==> src/rtl/seq_addsub_cla_pkg.sv <==
// Shared definitions for the nibble-serial carry-lookahead adder/subtractor.
package seq_addsub_cla_pkg;

    localparam logic OP_ADD  = 1'b0;
    localparam logic OP_SUB  = 1'b1;
    localparam int   SLICE_W = 4;

    typedef enum logic [1:0] {
        IDLE = 2'd0,
        RUN  = 2'd1,
        DONE = 2'd2
    } state_t;

endpackage

==> src/rtl/cla4_slice.sv <==
// 4-bit carry-lookahead slice: flat lookahead carries plus group P/G.
module cla4_slice
    import seq_addsub_cla_pkg::*;
(
    input  logic [SLICE_W-1:0] a,
    input  logic [SLICE_W-1:0] b,
    input  logic               cin,
    output logic [SLICE_W-1:0] s,
    output logic [SLICE_W-1:0] c,
    output logic               P,
    output logic               G
);

    logic [SLICE_W-1:0] p_s;
    logic [SLICE_W-1:0] g_s;

    assign p_s = a ^ b;
    assign g_s = a & b;

    // Every carry is a two-level sum of products of cin and the bit P/G terms.
    assign c[0] = g_s[0] | (p_s[0] & cin);
    assign c[1] = g_s[1] | (p_s[1] & g_s[0]) | (p_s[1] & p_s[0] & cin);
    assign c[2] = g_s[2] | (p_s[2] & g_s[1]) | (p_s[2] & p_s[1] & g_s[0])
                | (p_s[2] & p_s[1] & p_s[0] & cin);
    assign c[3] = g_s[3] | (p_s[3] & g_s[2]) | (p_s[3] & p_s[2] & g_s[1])
                | (p_s[3] & p_s[2] & p_s[1] & g_s[0])
                | (p_s[3] & p_s[2] & p_s[1] & p_s[0] & cin);

    assign s = p_s ^ {c[2:0], cin};
    assign P = &p_s;
    assign G = g_s[3] | (p_s[3] & g_s[2]) | (p_s[3] & p_s[2] & g_s[1])
             | (p_s[3] & p_s[2] & p_s[1] & g_s[0]);

endmodule

==> src/rtl/seq_addsub_cla.sv <==
// Multi-cycle adder/subtractor reusing one 4-bit CLA slice, LSB nibble first,
// with word-level augmented P/G for wider lookahead consumers.
module seq_addsub_cla
    import seq_addsub_cla_pkg::*;
#(
    parameter int WIDTH = 16,
    parameter int NIB   = WIDTH / 4
) (
    input  logic             clk,
    input  logic             rst_n,
    input  logic             start,
    input  logic             op,
    input  logic [WIDTH-1:0] a,
    input  logic [WIDTH-1:0] b,
    input  logic             cin,
    output logic             busy,
    output logic             done,
    output logic [WIDTH-1:0] s,
    output logic             cout,
    output logic             ovf,
    output logic             zero,
    output logic             P,
    output logic             G
);

    localparam int IDXW = (NIB > 1) ? $clog2(NIB) : 1;
    localparam logic [IDXW-1:0] IDX_LAST = IDXW'(NIB - 1);

    state_t             state_r, state_nxt_s;
    logic [WIDTH-1:0]   a_r, a_nxt_s, b_r, b_nxt_s, s_r, s_nxt_s;
    logic [IDXW-1:0]    idx_r, idx_nxt_s;
    logic               carry_r, carry_nxt_s, pacc_r, pacc_nxt_s, gacc_r, gacc_nxt_s;
    logic               busy_r, busy_nxt_s, done_r, done_nxt_s, cout_r, cout_nxt_s;
    logic               ovf_r, ovf_nxt_s, zero_r, zero_nxt_s, p_r, p_nxt_s, g_r, g_nxt_s;
    logic [IDXW+1:0]    base_s;
    logic [SLICE_W-1:0] slice_s, slice_c;
    logic               slice_p, slice_g;
    logic               unused_carry_s;

    assign base_s         = {idx_r, 2'b00};
    assign unused_carry_s = ^slice_c[1:0];

    cla4_slice u_slice (
        .a   (a_r[base_s +: SLICE_W]),
        .b   (b_r[base_s +: SLICE_W]),
        .cin (carry_r),
        .s   (slice_s),
        .c   (slice_c),
        .P   (slice_p),
        .G   (slice_g)
    );

    // Next-state and next-output logic; every register holds unless its state says otherwise.
    always_comb begin
        state_nxt_s = state_r;
        a_nxt_s     = a_r;
        b_nxt_s     = b_r;
        s_nxt_s     = s_r;
        idx_nxt_s   = idx_r;
        carry_nxt_s = carry_r;
        pacc_nxt_s  = pacc_r;
        gacc_nxt_s  = gacc_r;
        busy_nxt_s  = busy_r;
        done_nxt_s  = 1'b0;
        cout_nxt_s  = cout_r;
        ovf_nxt_s   = ovf_r;
        zero_nxt_s  = zero_r;
        p_nxt_s     = p_r;
        g_nxt_s     = g_r;
        case (state_r)
            IDLE, DONE: begin
                if (start) begin
                    a_nxt_s     = a;
                    b_nxt_s     = (op == OP_SUB) ? ~b : b;
                    carry_nxt_s = (op == OP_ADD) ? cin : 1'b1;
                    idx_nxt_s   = {IDXW{1'b0}};
                    pacc_nxt_s  = 1'b1;
                    gacc_nxt_s  = 1'b0;
                    busy_nxt_s  = 1'b1;
                    state_nxt_s = RUN;
                end else begin
                    busy_nxt_s  = 1'b0;
                    state_nxt_s = IDLE;
                end
            end
            RUN: begin
                s_nxt_s[base_s +: SLICE_W] = slice_s;
                carry_nxt_s = slice_c[SLICE_W-1];
                pacc_nxt_s  = pacc_r & slice_p;
                gacc_nxt_s  = slice_g | (slice_p & gacc_r);
                idx_nxt_s   = idx_r + {{(IDXW-1){1'b0}}, 1'b1};
                // The top nibble's c[2] is the carry into the sign bit.
                if (idx_r == IDX_LAST) begin
                    state_nxt_s = DONE;
                    busy_nxt_s  = 1'b0;
                    done_nxt_s  = 1'b1;
                    cout_nxt_s  = slice_c[SLICE_W-1];
                    ovf_nxt_s   = slice_c[SLICE_W-2] ^ slice_c[SLICE_W-1];
                    zero_nxt_s  = (s_nxt_s == {WIDTH{1'b0}});
                    p_nxt_s     = pacc_nxt_s;
                    g_nxt_s     = gacc_nxt_s;
                end else begin
                    state_nxt_s = RUN;
                end
            end
            default: begin
                state_nxt_s = IDLE;
                busy_nxt_s  = 1'b0;
            end
        endcase
    end

    // State, datapath and flag registers.
    always_ff @(posedge clk or negedge rst_n) begin
        if (!rst_n) begin
            state_r <= IDLE;
            a_r     <= {WIDTH{1'b0}};
            b_r     <= {WIDTH{1'b0}};
            s_r     <= {WIDTH{1'b0}};
            idx_r   <= {IDXW{1'b0}};
            carry_r <= 1'b0;
            pacc_r  <= 1'b1;
            gacc_r  <= 1'b0;
            busy_r  <= 1'b0;
            done_r  <= 1'b0;
            cout_r  <= 1'b0;
            ovf_r   <= 1'b0;
            zero_r  <= 1'b1;
            p_r     <= 1'b0;
            g_r     <= 1'b0;
        end else begin
            state_r <= state_nxt_s;
            a_r     <= a_nxt_s;
            b_r     <= b_nxt_s;
            s_r     <= s_nxt_s;
            idx_r   <= idx_nxt_s;
            carry_r <= carry_nxt_s;
            pacc_r  <= pacc_nxt_s;
            gacc_r  <= gacc_nxt_s;
            busy_r  <= busy_nxt_s;
            done_r  <= done_nxt_s;
            cout_r  <= cout_nxt_s;
            ovf_r   <= ovf_nxt_s;
            zero_r  <= zero_nxt_s;
            p_r     <= p_nxt_s;
            g_r     <= g_nxt_s;
        end
    end

    assign busy = busy_r;
    assign done = done_r;
    assign s    = s_r;
    assign cout = cout_r;
    assign ovf  = ovf_r;
    assign zero = zero_r;
    assign P    = p_r;
    assign G    = g_r;

endmodule

==> config.mk <==
export PLATFORM = ihp-sg13g2
export DESIGN_NAME = seq_addsub_cla
export DESIGN_NICKNAME = d
export VERILOG_FILES = /design/src/rtl/seq_addsub_cla_pkg.sv /design/src/rtl/cla4_slice.sv /design/src/rtl/seq_addsub_cla.sv
export SDC_FILE = /design/constraint.sdc
export NUM_CORES = 1
export LEC_CHECK = 0
export ABC_AREA = 1
export BUFFER_PORTS_ARGS = -buffer_cell sg13g2_buf_4
export CORE_MARGIN = 25
export CORE_UTILIZATION = 60
export DETAILED_ROUTE_END_ITERATION = 10
export HOLD_SLACK_MARGIN = 0.1
export PLACE_DENSITY = 0.87
export SLEW_MARGIN = 0
export SYNTH_ARGS = -nofsm -noshare
export SYNTH_HDL_FRONTEND = slang
export SYNTH_SLANG_ARGS = --single-unit
export TNS_END_PERCENT = 1
==> constraint.sdc <==
create_clock -name clk -period 2.2 [get_ports clk]
set_input_delay 0.11 -clock clk [delete_from_list [all_inputs] [get_ports clk]]
set_output_delay 0.11 -clock clk [all_outputs]
set_load 0.02 [all_outputs]
==> results of run 1 <==
## flip-flops by register name, summed over array words and instances, names as in the netlist, 2 cells and up
register,flops
a_r,16
idx_r,2
b_r,16
s,16
## per-layer routing
layer | GRT usage (%) | routed length, um
Metal5 | 0 | 0
Metal4 | 0.127 | 592
Metal3 | 11.2 | 4970
Metal2 | 21.7 | 6480
## worst max-delay path, cell delays in order (launching register included)
cell and delay (ps):
sg13g2_dfrbpq_1 340, sg13g2_inv_8 60, sg13g2_nor2_2 100, sg13g2_buf_1 170
sg13g2_inv_1 120, sg13g2_o21ai_1 110, sg13g2_nor2_1 60, sg13g2_nand2_1 70
sg13g2_nand2_2 80, sg13g2_o21ai_1 140, sg13g2_xnor2_1 240, sg13g2_a21oi_1 170
sg13g2_nor2_1 90, sg13g2_nand2_1 70, sg13g2_nor2b_2 50, sg13g2_a21oi_1 60
## kinds of logic (layout without fill, tap and decap cells)
family | after synthesis | in the layout
buf+inv | 37 | 167
compound gates | 69 | 69
simple gates | 133 | 133
mux | 20 | 20
xor+xnor | 21 | 21
flops | 61 | 61
## cells in the mapped netlist (all sizes together)
library cell  count  share of area [%]
nor2             51                6.7
nand2            49                6.4
or2               1               0.16
inv              23                2.5
nand2b            6               0.96
nand3            13                2.1
a21o              1               0.22
a221oi            2               0.51
buf              14                3.2
o21ai            23                3.7
nor2b             5               0.92
nor3              1               0.16
xor2              1               0.26
mux2             20                6.4
a22oi             7                1.3
dfrbpq           61                 53
nand3b            1               0.22
and2              4               0.64
a21oi            36                5.7
xnor2            20                5.1
nand4             2               0.38
## per-stage QoR
step                util [%]  cell area, um^2  cells  hold slack [ps]  worst slack, ps
floorplan                  -             5690    341              207              704
global placement        72.1             6580    415              282              349
detailed placement      72.1             6580    415              290              280
CTS                     83.1             7570    471              106              225
global route            83.1             7570    471              111             31.2
finish                  83.1             7570    471              112              158
## layout make-up
| cell class | instances | area (um^2) |
|---|---|---|
| inverters | 23 | 143 |
| fillers | 332 | 1540 |
| flip-flops and latches | 61 | 2990 |
| clock inverters | 3 | 16.3 |
| clock buffers | 17 | 392 |
| repair buffers | 124 | 1650 |
| multi-input cells | 243 | 2380 |
## worst max path at each step
stage,start,endpoint
detailed placement,idx_r[1],zero
finish,idx_r[1],zero
floorplan,idx_r[1],zero
global route,idx_r[1],zero
CTS,idx_r[1],zero
global placement,idx_r[1],zero
==> metrics.txt, run 1 <==
# TYPE chip_impl_metric gauge
chip_impl_metric{name="worst_slew_margin_rel",unit="%"} 87.4
chip_impl_info{name="violations",value="max-fanout violations"} 1
chip_impl_metric{name="count_of_mapped_cells_out_of_synthesis",unit=""} 341
chip_impl_metric{name="die_area",unit="um^2"} 21700
chip_impl_metric{name="cts_bufs_inserted",unit=""} 17
chip_impl_info{name="start_kind",value="flop"} 1
chip_impl_info{name="min-delay-path-class",value="in -> reg"} 1
chip_impl_metric{name="finalSetupTns",unit="ps"} 0
chip_impl_metric{name="max-clock-path-buffers",unit=""} 2
chip_impl_metric{name="cap_viol_max_count",unit=""} 0
chip_impl_metric{name="wire_length_of_the_first_global_routing_pass",unit="um"} 19200
chip_impl_metric{name="worstPathRequired",unit="ps"} 2420
chip_impl_metric{name="worst_pin_slew",unit="ps"} 316
chip_impl_metric{name="h_tree_depth",unit=""} 4
chip_impl_metric{name="die_height",unit="um"} 147
chip_impl_metric{name="timing.reg2reg.setup_slack",unit="ps"} 160
chip_impl_metric{name="insertion_delay",unit="ps"} 330
chip_impl_metric{name="post_cts.resized_instances",unit=""} 0
chip_impl_metric{name="floorplan.initialDensity",unit="%"} 62.4
chip_impl_metric{name="r2r_cells",unit=""} 15
chip_impl_info{name="cts.root.buffer_cell",value="sg13g2_buf_4"} 1
chip_impl_metric{name="io_pins",unit=""} 60
chip_impl_info{name="critical_path.reg2reg.endpoint",value="zero"} 1
chip_impl_metric{name="via_per_inst",unit=""} 5.96
chip_impl_metric{name="synth_area_per_cell",unit="um^2"} 16.7
chip_impl_info{name="critical_path_end_type",value="flop"} 1
chip_impl_metric{name="syn_to_final_growth",unit="%"} 33.1
chip_impl_info{name="hold_path.startpoint",value="start"} 1
chip_impl_metric{name="dr.pass1.iters",unit=""} 4
chip_impl_metric{name="max_slew_violation_total_from_the_final_report",unit=""} 0
chip_impl_metric{name="place.port_buffers",unit=""} 59
chip_impl_metric{name="drc_errors",unit=""} 0
chip_impl_metric{name="skew_final",unit="ps"} 6.05
chip_impl_metric{name="ant_nets",unit=""} 0
chip_impl_metric{name="mappedNetlistNets",unit=""} 378
chip_impl_info{name="rr_startpoint",value="idx_r[1]"} 1
chip_impl_metric{name="final.period_utilization",unit="%"} 92.8
chip_impl_metric{name="yosys.area_share.simple",unit="%"} 18.6
chip_impl_metric{name="globalRoute.totalOverflow",unit=""} 0
chip_impl_metric{name="cp_max_fo",unit=""} 8
chip_impl_metric{name="placementRows",unit=""} 25
chip_impl_info{name="largest_family_of_logic_cells_by_synthesized_area",value="simple AND/OR/NAND/NOR gates"} 1
chip_impl_metric{name="maxClockFrequency",unit="GHz"} 0.490
chip_impl_metric{name="finalWorstPathRequiredPeriod",unit="ps"} 2040
chip_impl_metric{name="clk_pin_slew_worst_paths",unit="ps"} 30
chip_impl_metric{name="setup_viol",unit=""} 0
chip_impl_metric{name="synth_compound_area_share",unit="%"} 11.5
chip_impl_metric{name="cts.sink_count",unit=""} 61
chip_impl_metric{name="synthesized_area_fraction_occupied_by_xor_and_xnor_cells",unit="%"} 5.36
chip_impl_metric{name="fanout_violations",unit=""} 1
chip_impl_metric{name="synth_seq_cells",unit=""} 61
chip_impl_info{name="layout.cells.most_common",value="sg13g2_dfrbpq_1"} 1
chip_impl_metric{name="groute.usage.overall",unit="%"} 7.95
chip_impl_metric{name="synthesis.yosys.warnings",unit=""} 1
chip_impl_metric{name="post_route_cells_drive_above_1_share",unit="%"} 18.0
chip_impl_metric{name="routed-via-count",unit=""} 2806
chip_impl_metric{name="placeableCoreArea",unit="um^2"} 9120
chip_impl_metric{name="worstPathArrival",unit="ps"} 2260
chip_impl_info{name="rsz0062_at_grt",value="false"} 1
chip_impl_info{name="final_cell_mix",value="sg13g2_dfrbpq_1 (61), sg13g2_buf_4 (60), sg13g2_nor2_1 (48), sg13g2_nand2_1 (47)"} 1
chip_impl_metric{name="routed_wl",unit="um"} 12000
chip_impl_metric{name="yosysSeqAreaShare",unit="%"} 52.5
chip_impl_metric{name="timing.final.hold_violations",unit=""} 0
chip_impl_info{name="whs_endpoint",value="pacc_r"} 1
chip_impl_info{name="category_of_the_critical_setup_timing_path",value="reg -> reg"} 1
chip_impl_metric{name="routed_wire_length_per_instance",unit="um"} 25.6
chip_impl_metric{name="synth_cell_type_count",unit=""} 30
chip_impl_metric{name="dp_hpwl",unit="um"} 9000
chip_impl_metric{name="num_antenna_cells",unit=""} 0
chip_impl_metric{name="design.final.nets",unit=""} 507
chip_impl_metric{name="post_cts_setup_repair_buffer_count",unit=""} 0
chip_impl_metric{name="synth_area",unit="um^2"} 5690
chip_impl_info{name="tritoncts",value="done"} 1
chip_impl_info{name="status",value="complete, but fails checks"} 1
chip_impl_metric{name="synth.mux.area_fraction",unit="%"} 6.38
chip_impl_metric{name="die_span_in_x",unit="um"} 147
chip_impl_metric{name="pin_count_of_the_biggest_net_entering_global_routing",unit=""} 17
chip_impl_metric{name="first_global_vias",unit=""} 2910
chip_impl_metric{name="drt-initial-drc-count",unit=""} 193
chip_impl_metric{name="antenna_found_initial",unit=""} 0
chip_impl_metric{name="gp_congestion",unit=""} 0.507
chip_impl_metric{name="holdBufCountCts",unit=""} 36
chip_impl_metric{name="tapCellCount",unit=""} 0
chip_impl_metric{name="hold-path-cell-count",unit=""} 4
Power of run 1 is not shown: default switching activity piles up to over one toggle a cycle in this logic, so the estimate is an artifact.
==> run 2: changes to the inputs <==
--- a/config.mk
+++ b/config.mk
@@ -8,10 +8,9 @@
 export ABC_AREA = 1
 export BUFFER_PORTS_ARGS = -buffer_cell sg13g2_buf_4
 export CORE_MARGIN = 25
-export CORE_UTILIZATION = 60
+export CORE_UTILIZATION = 25
 export DETAILED_ROUTE_END_ITERATION = 10
 export HOLD_SLACK_MARGIN = 0.1
-export PLACE_DENSITY = 0.87
 export SLEW_MARGIN = 0
 export SYNTH_ARGS = -nofsm -noshare
 export SYNTH_HDL_FRONTEND = slang
==> constraint.sdc (replaced) <==
create_clock -name clk -period 2.5 [get_ports clk]
set_input_delay 0.125 -clock clk [delete_from_list [all_inputs] [get_ports clk]]
set_output_delay 0.125 -clock clk [all_outputs]
set_load 0.02 [all_outputs]
==> run 2 against run 1 <==
The run still ends with max-fanout violations unresolved. Clock skew increased by 6.0 ps. Cell count grew 0.21%. Non-clock buffer count is 1 higher. Clock-buffer cell count is the same. Flip-flop and latch count did not move. Sequential share of layout area fell by 1.8 points. Hold slack got worse by 11 ps. Global-route usage fell by 3.7 points. Utilization shrank 47 points. Die area up 86%. Via count decreased by 4.6%. Highest routed layer unchanged.
==> metrics.txt, run 2 (synthesis gave the netlist of run 1 again) <==
# TYPE chip_impl_metric gauge
chip_impl_metric{name="worst_pin_slew",unit="ps"} 259
chip_impl_metric{name="drt-initial-drc-count",unit=""} 118
chip_impl_metric{name="placementRows",unit=""} 39
chip_impl_metric{name="dr.pass1.iters",unit=""} 4
chip_impl_metric{name="cts_bufs_inserted",unit=""} 17
chip_impl_metric{name="io_pins",unit=""} 60
chip_impl_metric{name="detailed_place.area",unit="um^2"} 6590
chip_impl_metric{name="worstPathArrival",unit="ps"} 2320
chip_impl_metric{name="post_route_cells_drive_above_1_share",unit="%"} 18.4
chip_impl_metric{name="final_setup_slack_of_the_worst_path",unit="ps"} 343
chip_impl_metric{name="pin_count_of_the_biggest_net_entering_global_routing",unit=""} 17
chip_impl_metric{name="drc_errors",unit=""} 0
chip_impl_metric{name="max_slew_violation_total_from_the_final_report",unit=""} 0
chip_impl_metric{name="cts.sink_count",unit=""} 61
chip_impl_metric{name="finalWorstPathRequiredPeriod",unit="ps"} 2160
chip_impl_info{name="rr_startpoint",value="idx_r[1]"} 1
chip_impl_metric{name="finalSetupTns",unit="ps"} 0
chip_impl_metric{name="groute.usage.overall",unit="%"} 4.29
chip_impl_metric{name="via_per_inst",unit=""} 5.67
chip_impl_metric{name="worstPathRequired",unit="ps"} 2670
chip_impl_metric{name="die_area",unit="um^2"} 40400
chip_impl_metric{name="globalRoute.totalOverflow",unit=""} 0
chip_impl_info{name="tritoncts",value="done"} 1
chip_impl_metric{name="num_antenna_cells",unit=""} 0
chip_impl_metric{name="die_span_in_x",unit="um"} 201
chip_impl_info{name="min-delay-path-class",value="in -> reg"} 1
chip_impl_metric{name="r2r_cells",unit=""} 15
chip_impl_info{name="violations",value="max-fanout violations"} 1
chip_impl_metric{name="setup_viol",unit=""} 0
chip_impl_info{name="whs_endpoint",value="b_r[4]"} 1
chip_impl_info{name="final_cell_mix",value="sg13g2_dfrbpq_1 (61), sg13g2_buf_4 (59), sg13g2_nor2_1 (48), sg13g2_nand2_1 (47)"} 1
chip_impl_metric{name="gp_congestion",unit=""} 0.493
chip_impl_metric{name="dpl.cell_count",unit=""} 416
chip_impl_metric{name="antenna_found_initial",unit=""} 0
chip_impl_info{name="cts.root.buffer_cell",value="sg13g2_buf_8"} 1
chip_impl_info{name="rsz0062_at_grt",value="false"} 1
chip_impl_metric{name="first_global_vias",unit=""} 2860
chip_impl_metric{name="timing.final.hold_violations",unit=""} 0
chip_impl_metric{name="syn_to_final_growth",unit="%"} 39.5
chip_impl_metric{name="clk_pin_slew_worst_paths",unit="ps"} 30
chip_impl_metric{name="design.final.nets",unit=""} 508
chip_impl_metric{name="place.port_buffers",unit=""} 59
chip_impl_metric{name="routed-via-count",unit=""} 2676
chip_impl_metric{name="cp_max_fo",unit=""} 8
chip_impl_metric{name="routed_wl",unit="um"} 12200
chip_impl_metric{name="wire_length_of_the_first_global_routing_pass",unit="um"} 19100
chip_impl_metric{name="timing.reg2reg.setup_slack",unit="ps"} 340
chip_impl_info{name="status",value="complete, but fails checks"} 1
chip_impl_info{name="critical_path.reg2reg.endpoint",value="zero"} 1
chip_impl_metric{name="maxClockFrequency",unit="GHz"} 0.464
chip_impl_metric{name="max-clock-path-buffers",unit=""} 2
chip_impl_info{name="layout.cells.most_common",value="sg13g2_dfrbpq_1"} 1
chip_impl_info{name="critical_path_end_type",value="flop"} 1
chip_impl_metric{name="fanout_violations",unit=""} 1
chip_impl_metric{name="post-place-ws",unit="ps"} 375
chip_impl_info{name="hold_path.startpoint",value="op"} 1
chip_impl_metric{name="hold-path-cell-count",unit=""} 3
chip_impl_info{name="start_kind",value="flop"} 1
chip_impl_metric{name="dp_hpwl",unit="um"} 9950
chip_impl_metric{name="worst_slew_margin_rel",unit="%"} 89.7
chip_impl_metric{name="insertion_delay",unit="ps"} 300
chip_impl_metric{name="layout.cells.non_filler",unit=""} 472
chip_impl_metric{name="tapCellCount",unit=""} 0
chip_impl_info{name="category_of_the_critical_setup_timing_path",value="reg -> reg"} 1
chip_impl_metric{name="cap_viol_max_count",unit=""} 0
chip_impl_metric{name="skew_final",unit="ps"} 12.1
chip_impl_metric{name="routed_wire_length_per_instance",unit="um"} 25.9
chip_impl_metric{name="final.period_utilization",unit="%"} 86.3
chip_impl_metric{name="ant_nets",unit=""} 0
chip_impl_metric{name="floorplan.initialDensity",unit="%"} 25.7
chip_impl_metric{name="h_tree_depth",unit=""} 4
chip_impl_metric{name="placeableCoreArea",unit="um^2"} 22100
chip_impl_metric{name="finalInstanceArea",unit="um^2"} 7940
chip_impl_metric{name="die_height",unit="um"} 201
run 2: metal layers:
| layer | global-route usage, % | routed length [um] |
|---|---|---|
| Metal4 | 0.0998 | 261 |
| Metal5 | 0 | 0 |
| Metal3 | 7.01 | 5550 |
| Metal2 | 10.4 | 6440 |
run 2: cell type report:
class                   instances  area [um^2]
fillers                      1396        14200
repair buffers                125         1670
clock inverters                 3         16.3
clock buffers                  17          749
inverters                      23          143
multi-input cells             243         2380
flip-flops and latches         61         2990
run 2: critical path, stage by stage (launching register included):
cell	delay, ps
sg13g2_dfrbpq_1	330
sg13g2_inv_8	60
sg13g2_nor2_2	170
sg13g2_buf_1	210
sg13g2_inv_1	130
sg13g2_o21ai_1	110
sg13g2_nor2_1	50
sg13g2_nand2_1	60
sg13g2_nand2_2	70
sg13g2_o21ai_1	150
sg13g2_xnor2_1	240
sg13g2_a21oi_1	150
sg13g2_nor2_1	90
sg13g2_nand2_1	90
sg13g2_nor2b_2	60
sg13g2_a21oi_1	60
run 2: timing repair:
action,CTS,global route
setup buffers,0,0
resized for setup,0,0
hold endpoints to repair,36,0
hold buffers,36,0
run 2: how the worst max path moves through the flow:
stage                         from  endpoint  slack (ps)
after global routing      idx_r[1]      zero         140
final                     idx_r[1]      zero         340
after detailed placement  idx_r[1]      zero         370
after CTS                 idx_r[1]      zero         370
after global placement    idx_r[1]      zero         440
after floorplan           idx_r[1]      zero        1000
run 2: stage by stage:
step / hold WS (ps) / utilization [%]
2_1_floorplan: 222 / -
5_1_grt: 126 / 35.9
4_1_cts: 100 / 35.9
6_report: 101 / 35.9
3_5_place_dp: 284 / 29.7
3_3_place_gp: 283 / 29.7
Power of run 2 is left out for the same reason.
==> run 3: changes to the inputs <==
--- a/config.mk
+++ b/config.mk
@@ -14,5 +14,6 @@
 export SLEW_MARGIN = 0
 export SYNTH_ARGS = -nofsm -noshare
 export SYNTH_HDL_FRONTEND = slang
+export SYNTH_HIERARCHICAL = 1
 export SYNTH_SLANG_ARGS = --single-unit
 export TNS_END_PERCENT = 1
==> run 3 against run 2 <==
The flow still finishes with violations (max-fanout violations). Via count down 2.2%. Clock skew shrank 5.8 ps. Utilization hardly changed. Setup slack gained 150 ps. Critical path type unchanged. Highest routed layer unchanged.
==> metrics.txt, run 3 <==
# TYPE chip_impl_metric gauge
chip_impl_info{name="timing.critical_path.max_delay_family",value="simple AND/OR/NAND/NOR gates"} 1
chip_impl_metric{name="skew_final",unit="ps"} 6.24
chip_impl_metric{name="slowest_delay",unit="ps"} 270
chip_impl_metric{name="ant_nets",unit=""} 0
chip_impl_metric{name="dr.pass1.iters",unit=""} 4
chip_impl_info{name="status",value="complete, but fails checks"} 1
chip_impl_metric{name="num_antenna_cells",unit=""} 0
chip_impl_metric{name="crit_buf_inv",unit=""} 3
chip_impl_metric{name="worstPathRequired",unit="ps"} 2680
chip_impl_metric{name="post_cts.resized_instances",unit=""} 0
chip_impl_metric{name="synth_largest_type_area_fraction",unit="%"} 52.5
chip_impl_info{name="category_of_the_critical_setup_timing_path",value="reg -> reg"} 1
chip_impl_metric{name="routed-via-count",unit=""} 2617
chip_impl_metric{name="worstPathArrival",unit="ps"} 2180
chip_impl_metric{name="fillCellCount",unit=""} 1398
chip_impl_metric{name="yosysSeqAreaShare",unit="%"} 52.5
chip_impl_info{name="critical_path.endpoint",value="zero"} 1
chip_impl_metric{name="drt-initial-drc-count",unit=""} 116
chip_impl_metric{name="maxClockFrequency",unit="GHz"} 0.498
chip_impl_metric{name="finalSetupTns",unit="ps"} 0
chip_impl_metric{name="antenna_found_initial",unit=""} 0
chip_impl_metric{name="clk_pin_slew_worst_paths",unit="ps"} 30
chip_impl_metric{name="cts_bufs_inserted",unit=""} 17
chip_impl_metric{name="routed_wire_length_per_instance",unit="um"} 25.6
chip_impl_metric{name="cp_max_fo",unit=""} 8
chip_impl_info{name="cts.root.buffer_cell",value="sg13g2_buf_8"} 1
chip_impl_metric{name="die_area",unit="um^2"} 40400
chip_impl_metric{name="tapCellCount",unit=""} 0
chip_impl_metric{name="insertion_delay",unit="ps"} 290
chip_impl_metric{name="cts.sink_count",unit=""} 61
chip_impl_metric{name="wl_metal4",unit="um"} 91
chip_impl_metric{name="worst_pin_slew",unit="ps"} 237
chip_impl_metric{name="syn_to_final_growth",unit="%"} 39.4
chip_impl_info{name="yosys-top-cells-area",value="sg13g2_dfrbpq_1 (52%), sg13g2_nand2_1 (8.0%), sg13g2_mux2_1 (6.1%), sg13g2_xnor2_1 (5.1%), sg13g2_nor2_1 (4.7%)"} 1
chip_impl_metric{name="first_global_vias",unit=""} 2844
chip_impl_metric{name="die_height",unit="um"} 201
chip_impl_metric{name="timing.reg2reg.setup_slack",unit="ps"} 490
chip_impl_metric{name="design.final.nets",unit=""} 507
chip_impl_metric{name="synth_seq_cells",unit=""} 61
chip_impl_metric{name="mappedNetlistNets",unit=""} 380
chip_impl_metric{name="via_per_inst",unit=""} 5.56
chip_impl_info{name="start_kind",value="flop"} 1
chip_impl_metric{name="floorplan.initialDensity",unit="%"} 25.7
chip_impl_metric{name="timing.final.hold_violations",unit=""} 0
chip_impl_metric{name="synth_area",unit="um^2"} 5700
chip_impl_metric{name="max-clock-path-buffers",unit=""} 2
chip_impl_metric{name="final.period_utilization",unit="%"} 80.3
chip_impl_info{name="synth_flop_cell",value="sg13g2_dfrbpq_1"} 1
chip_impl_info{name="critical_path_end_type",value="flop"} 1
chip_impl_metric{name="placementRows",unit=""} 39
chip_impl_metric{name="place.port_buffers",unit=""} 59
chip_impl_metric{name="synth_cell_type_count",unit=""} 25
chip_impl_info{name="yosys.cell_count.top_type",value="sg13g2_nand2_1"} 1
chip_impl_metric{name="drc_errors",unit=""} 0
chip_impl_metric{name="h_tree_depth",unit=""} 4
chip_impl_metric{name="worst_slew_margin_rel",unit="%"} 90.5
chip_impl_info{name="min-delay-path-class",value="in -> reg"} 1
chip_impl_metric{name="cp_num_cells",unit=""} 20
chip_impl_metric{name="metal3_wirelength",unit="um"} 5540
chip_impl_info{name="violations",value="max-fanout violations"} 1
chip_impl_info{name="critical-path-slowest-cell",value="sg13g2_dfrbpq_1"} 1
chip_impl_info{name="rsz0062_at_grt",value="false"} 1
chip_impl_metric{name="fanout_violations",unit=""} 1
chip_impl_info{name="layout.cells.most_common",value="sg13g2_nand2_1"} 1
chip_impl_metric{name="finalWorstPathRequiredPeriod",unit="ps"} 2010
chip_impl_info{name="tritoncts",value="done"} 1
chip_impl_info{name="leading_post_synthesis_cells_by_instance_count",value="sg13g2_nand2_1 (63), sg13g2_dfrbpq_1 (61), sg13g2_nor2_1 (37)"} 1
chip_impl_info{name="crit_path_start",value="idx_r[1]"} 1
chip_impl_metric{name="max_slew_violation_total_from_the_final_report",unit=""} 0
chip_impl_metric{name="groute.usage.overall",unit="%"} 4.23
chip_impl_metric{name="die_span_in_x",unit="um"} 201
chip_impl_metric{name="setup_viol",unit=""} 0
chip_impl_info{name="synth_area_leader_cell",value="sg13g2_dfrbpq_1"} 1
chip_impl_metric{name="placeableCoreArea",unit="um^2"} 22100
chip_impl_metric{name="wire_length_of_the_first_global_routing_pass",unit="um"} 18700
chip_impl_metric{name="synth_area_per_cell",unit="um^2"} 16.6
chip_impl_metric{name="io_pins",unit=""} 60
chip_impl_metric{name="drt-metal2-wl",unit="um"} 6410
chip_impl_metric{name="pin_count_of_the_biggest_net_entering_global_routing",unit=""} 17
chip_impl_info{name="critical_path.reg2reg.endpoint",value="zero"} 1
chip_impl_metric{name="count_of_mapped_cells_out_of_synthesis",unit=""} 343
chip_impl_metric{name="gp_congestion",unit=""} 0.496
chip_impl_metric{name="routed_wl",unit="um"} 12000
chip_impl_info{name="final_cell_mix",value="sg13g2_nand2_1 (63), sg13g2_dfrbpq_1 (61), sg13g2_buf_4 (59), sg13g2_nor2_1 (37), sg13g2_dlygate4sd3_1 (36)"} 1
chip_impl_metric{name="post_route_cells_drive_above_1_share",unit="%"} 21.9
chip_impl_metric{name="globalRoute.totalOverflow",unit=""} 0
chip_impl_metric{name="r2r_cells",unit=""} 20
chip_impl_metric{name="synthesis.yosys.warnings",unit=""} 4
chip_impl_info{name="path_cells",value="inv_4 -> nor2_2 -> buf_1 -> a22oi_1 -> nand2_1 -> nor2_2 -> o21ai_1 -> nand2_2 -> nand2_2 -> nand2_2 -> nand3_1 -> nand2_2 -> inv_1 -> nand2_1 -> nand2_1 -> nand2_1 -> nor2_2 -> nand2_1 -> nor2_1 -> nor2b_1"} 1
chip_impl_info{name="cp_common_cell",value="sg13g2_nand2_1"} 1
chip_impl_info{name="rr_startpoint",value="idx_r[1]"} 1
chip_impl_metric{name="dp_hpwl",unit="um"} 9570
chip_impl_metric{name="cap_viol_max_count",unit=""} 0
chip_impl_info{name="top_layer",value="Metal4"} 1
## run 3: through the flow
| step | setup slack (ps) | utilization, % | cell area (um^2) | hold slack [ps] | std cells |
|---|---|---|---|---|---|
| finish | 494 | 35.8 | 7940 | 107 | 471 |
| global route | 313 | 35.8 | 7940 | 112 | 471 |
| CTS | 500 | 35.8 | 7940 | 114 | 471 |
| detailed placement | 512 | 29.7 | 6580 | 285 | 415 |
| global placement | 599 | 29.7 | 6580 | 279 | 415 |
| floorplan | 915 | - | 5700 | 222 | 343 |
## run 3: final cells by class
type | count | area, um^2 | share of cell area, %
clock inverter | 3 | 16.3 | 0.206
timing repair buffer | 122 | 1640 | 20.7
sequential | 61 | 2990 | 37.6
clock buffer | 17 | 749 | 9.44
multi-input combinational | 240 | 2380 | 29.9
inverter | 28 | 169 | 2.13
## run 3: logic make-up after synthesis
logic type	after synthesis	synth area share, %
AOI/OAI and AO/OA	60	10.1
muxes	19	6.05
buffers and inverters	42	5.83
xor gates and xnor gates	23	5.86
DFF	61	52.5
and+or+nand+nor	138	19.7
## run 3: worst min path at each step
| stage | start | endpoint | slack (ps) | cells past startpoint |
|---|---|---|---|---|
| after floorplan | rst_n | G | 220 | 0 |
| after global placement | pacc_r | pacc_r | 280 | 2 |
| after detailed placement | busy | busy | 280 | 2 |
| after CTS | op | b_r[15] | 110 | 3 |
| after global routing | op | b_r[15] | 110 | 3 |
| final | op | b_r[15] | 110 | 3 |
## run 3: worst register-to-register path: cells and delay by family, from the launching register on
kind	cells	stage delay, ps
flip-flops	1	270
AND/OR/NAND/NOR	15	960
AO/OA/AOI/OAI	2	300
buffers and inverters	3	340
## run 3: timing repair
item                                   CTS  global route
hold buffers                            36             0
endpoints found under the hold margin   34             0
setup buffers                            0             0
## run 3: metal layers
| metal | up-vias | GRT usage, % |
|---|---|---|
| Metal1 | 1419 | - |
| Metal2 | 1176 | 10.3 |
| Metal3 | 22 | 6.95 |
| Metal4 | 0 | 0 |
| Metal5 | - | 0 |
Power of run 3 is left out for the same reason.
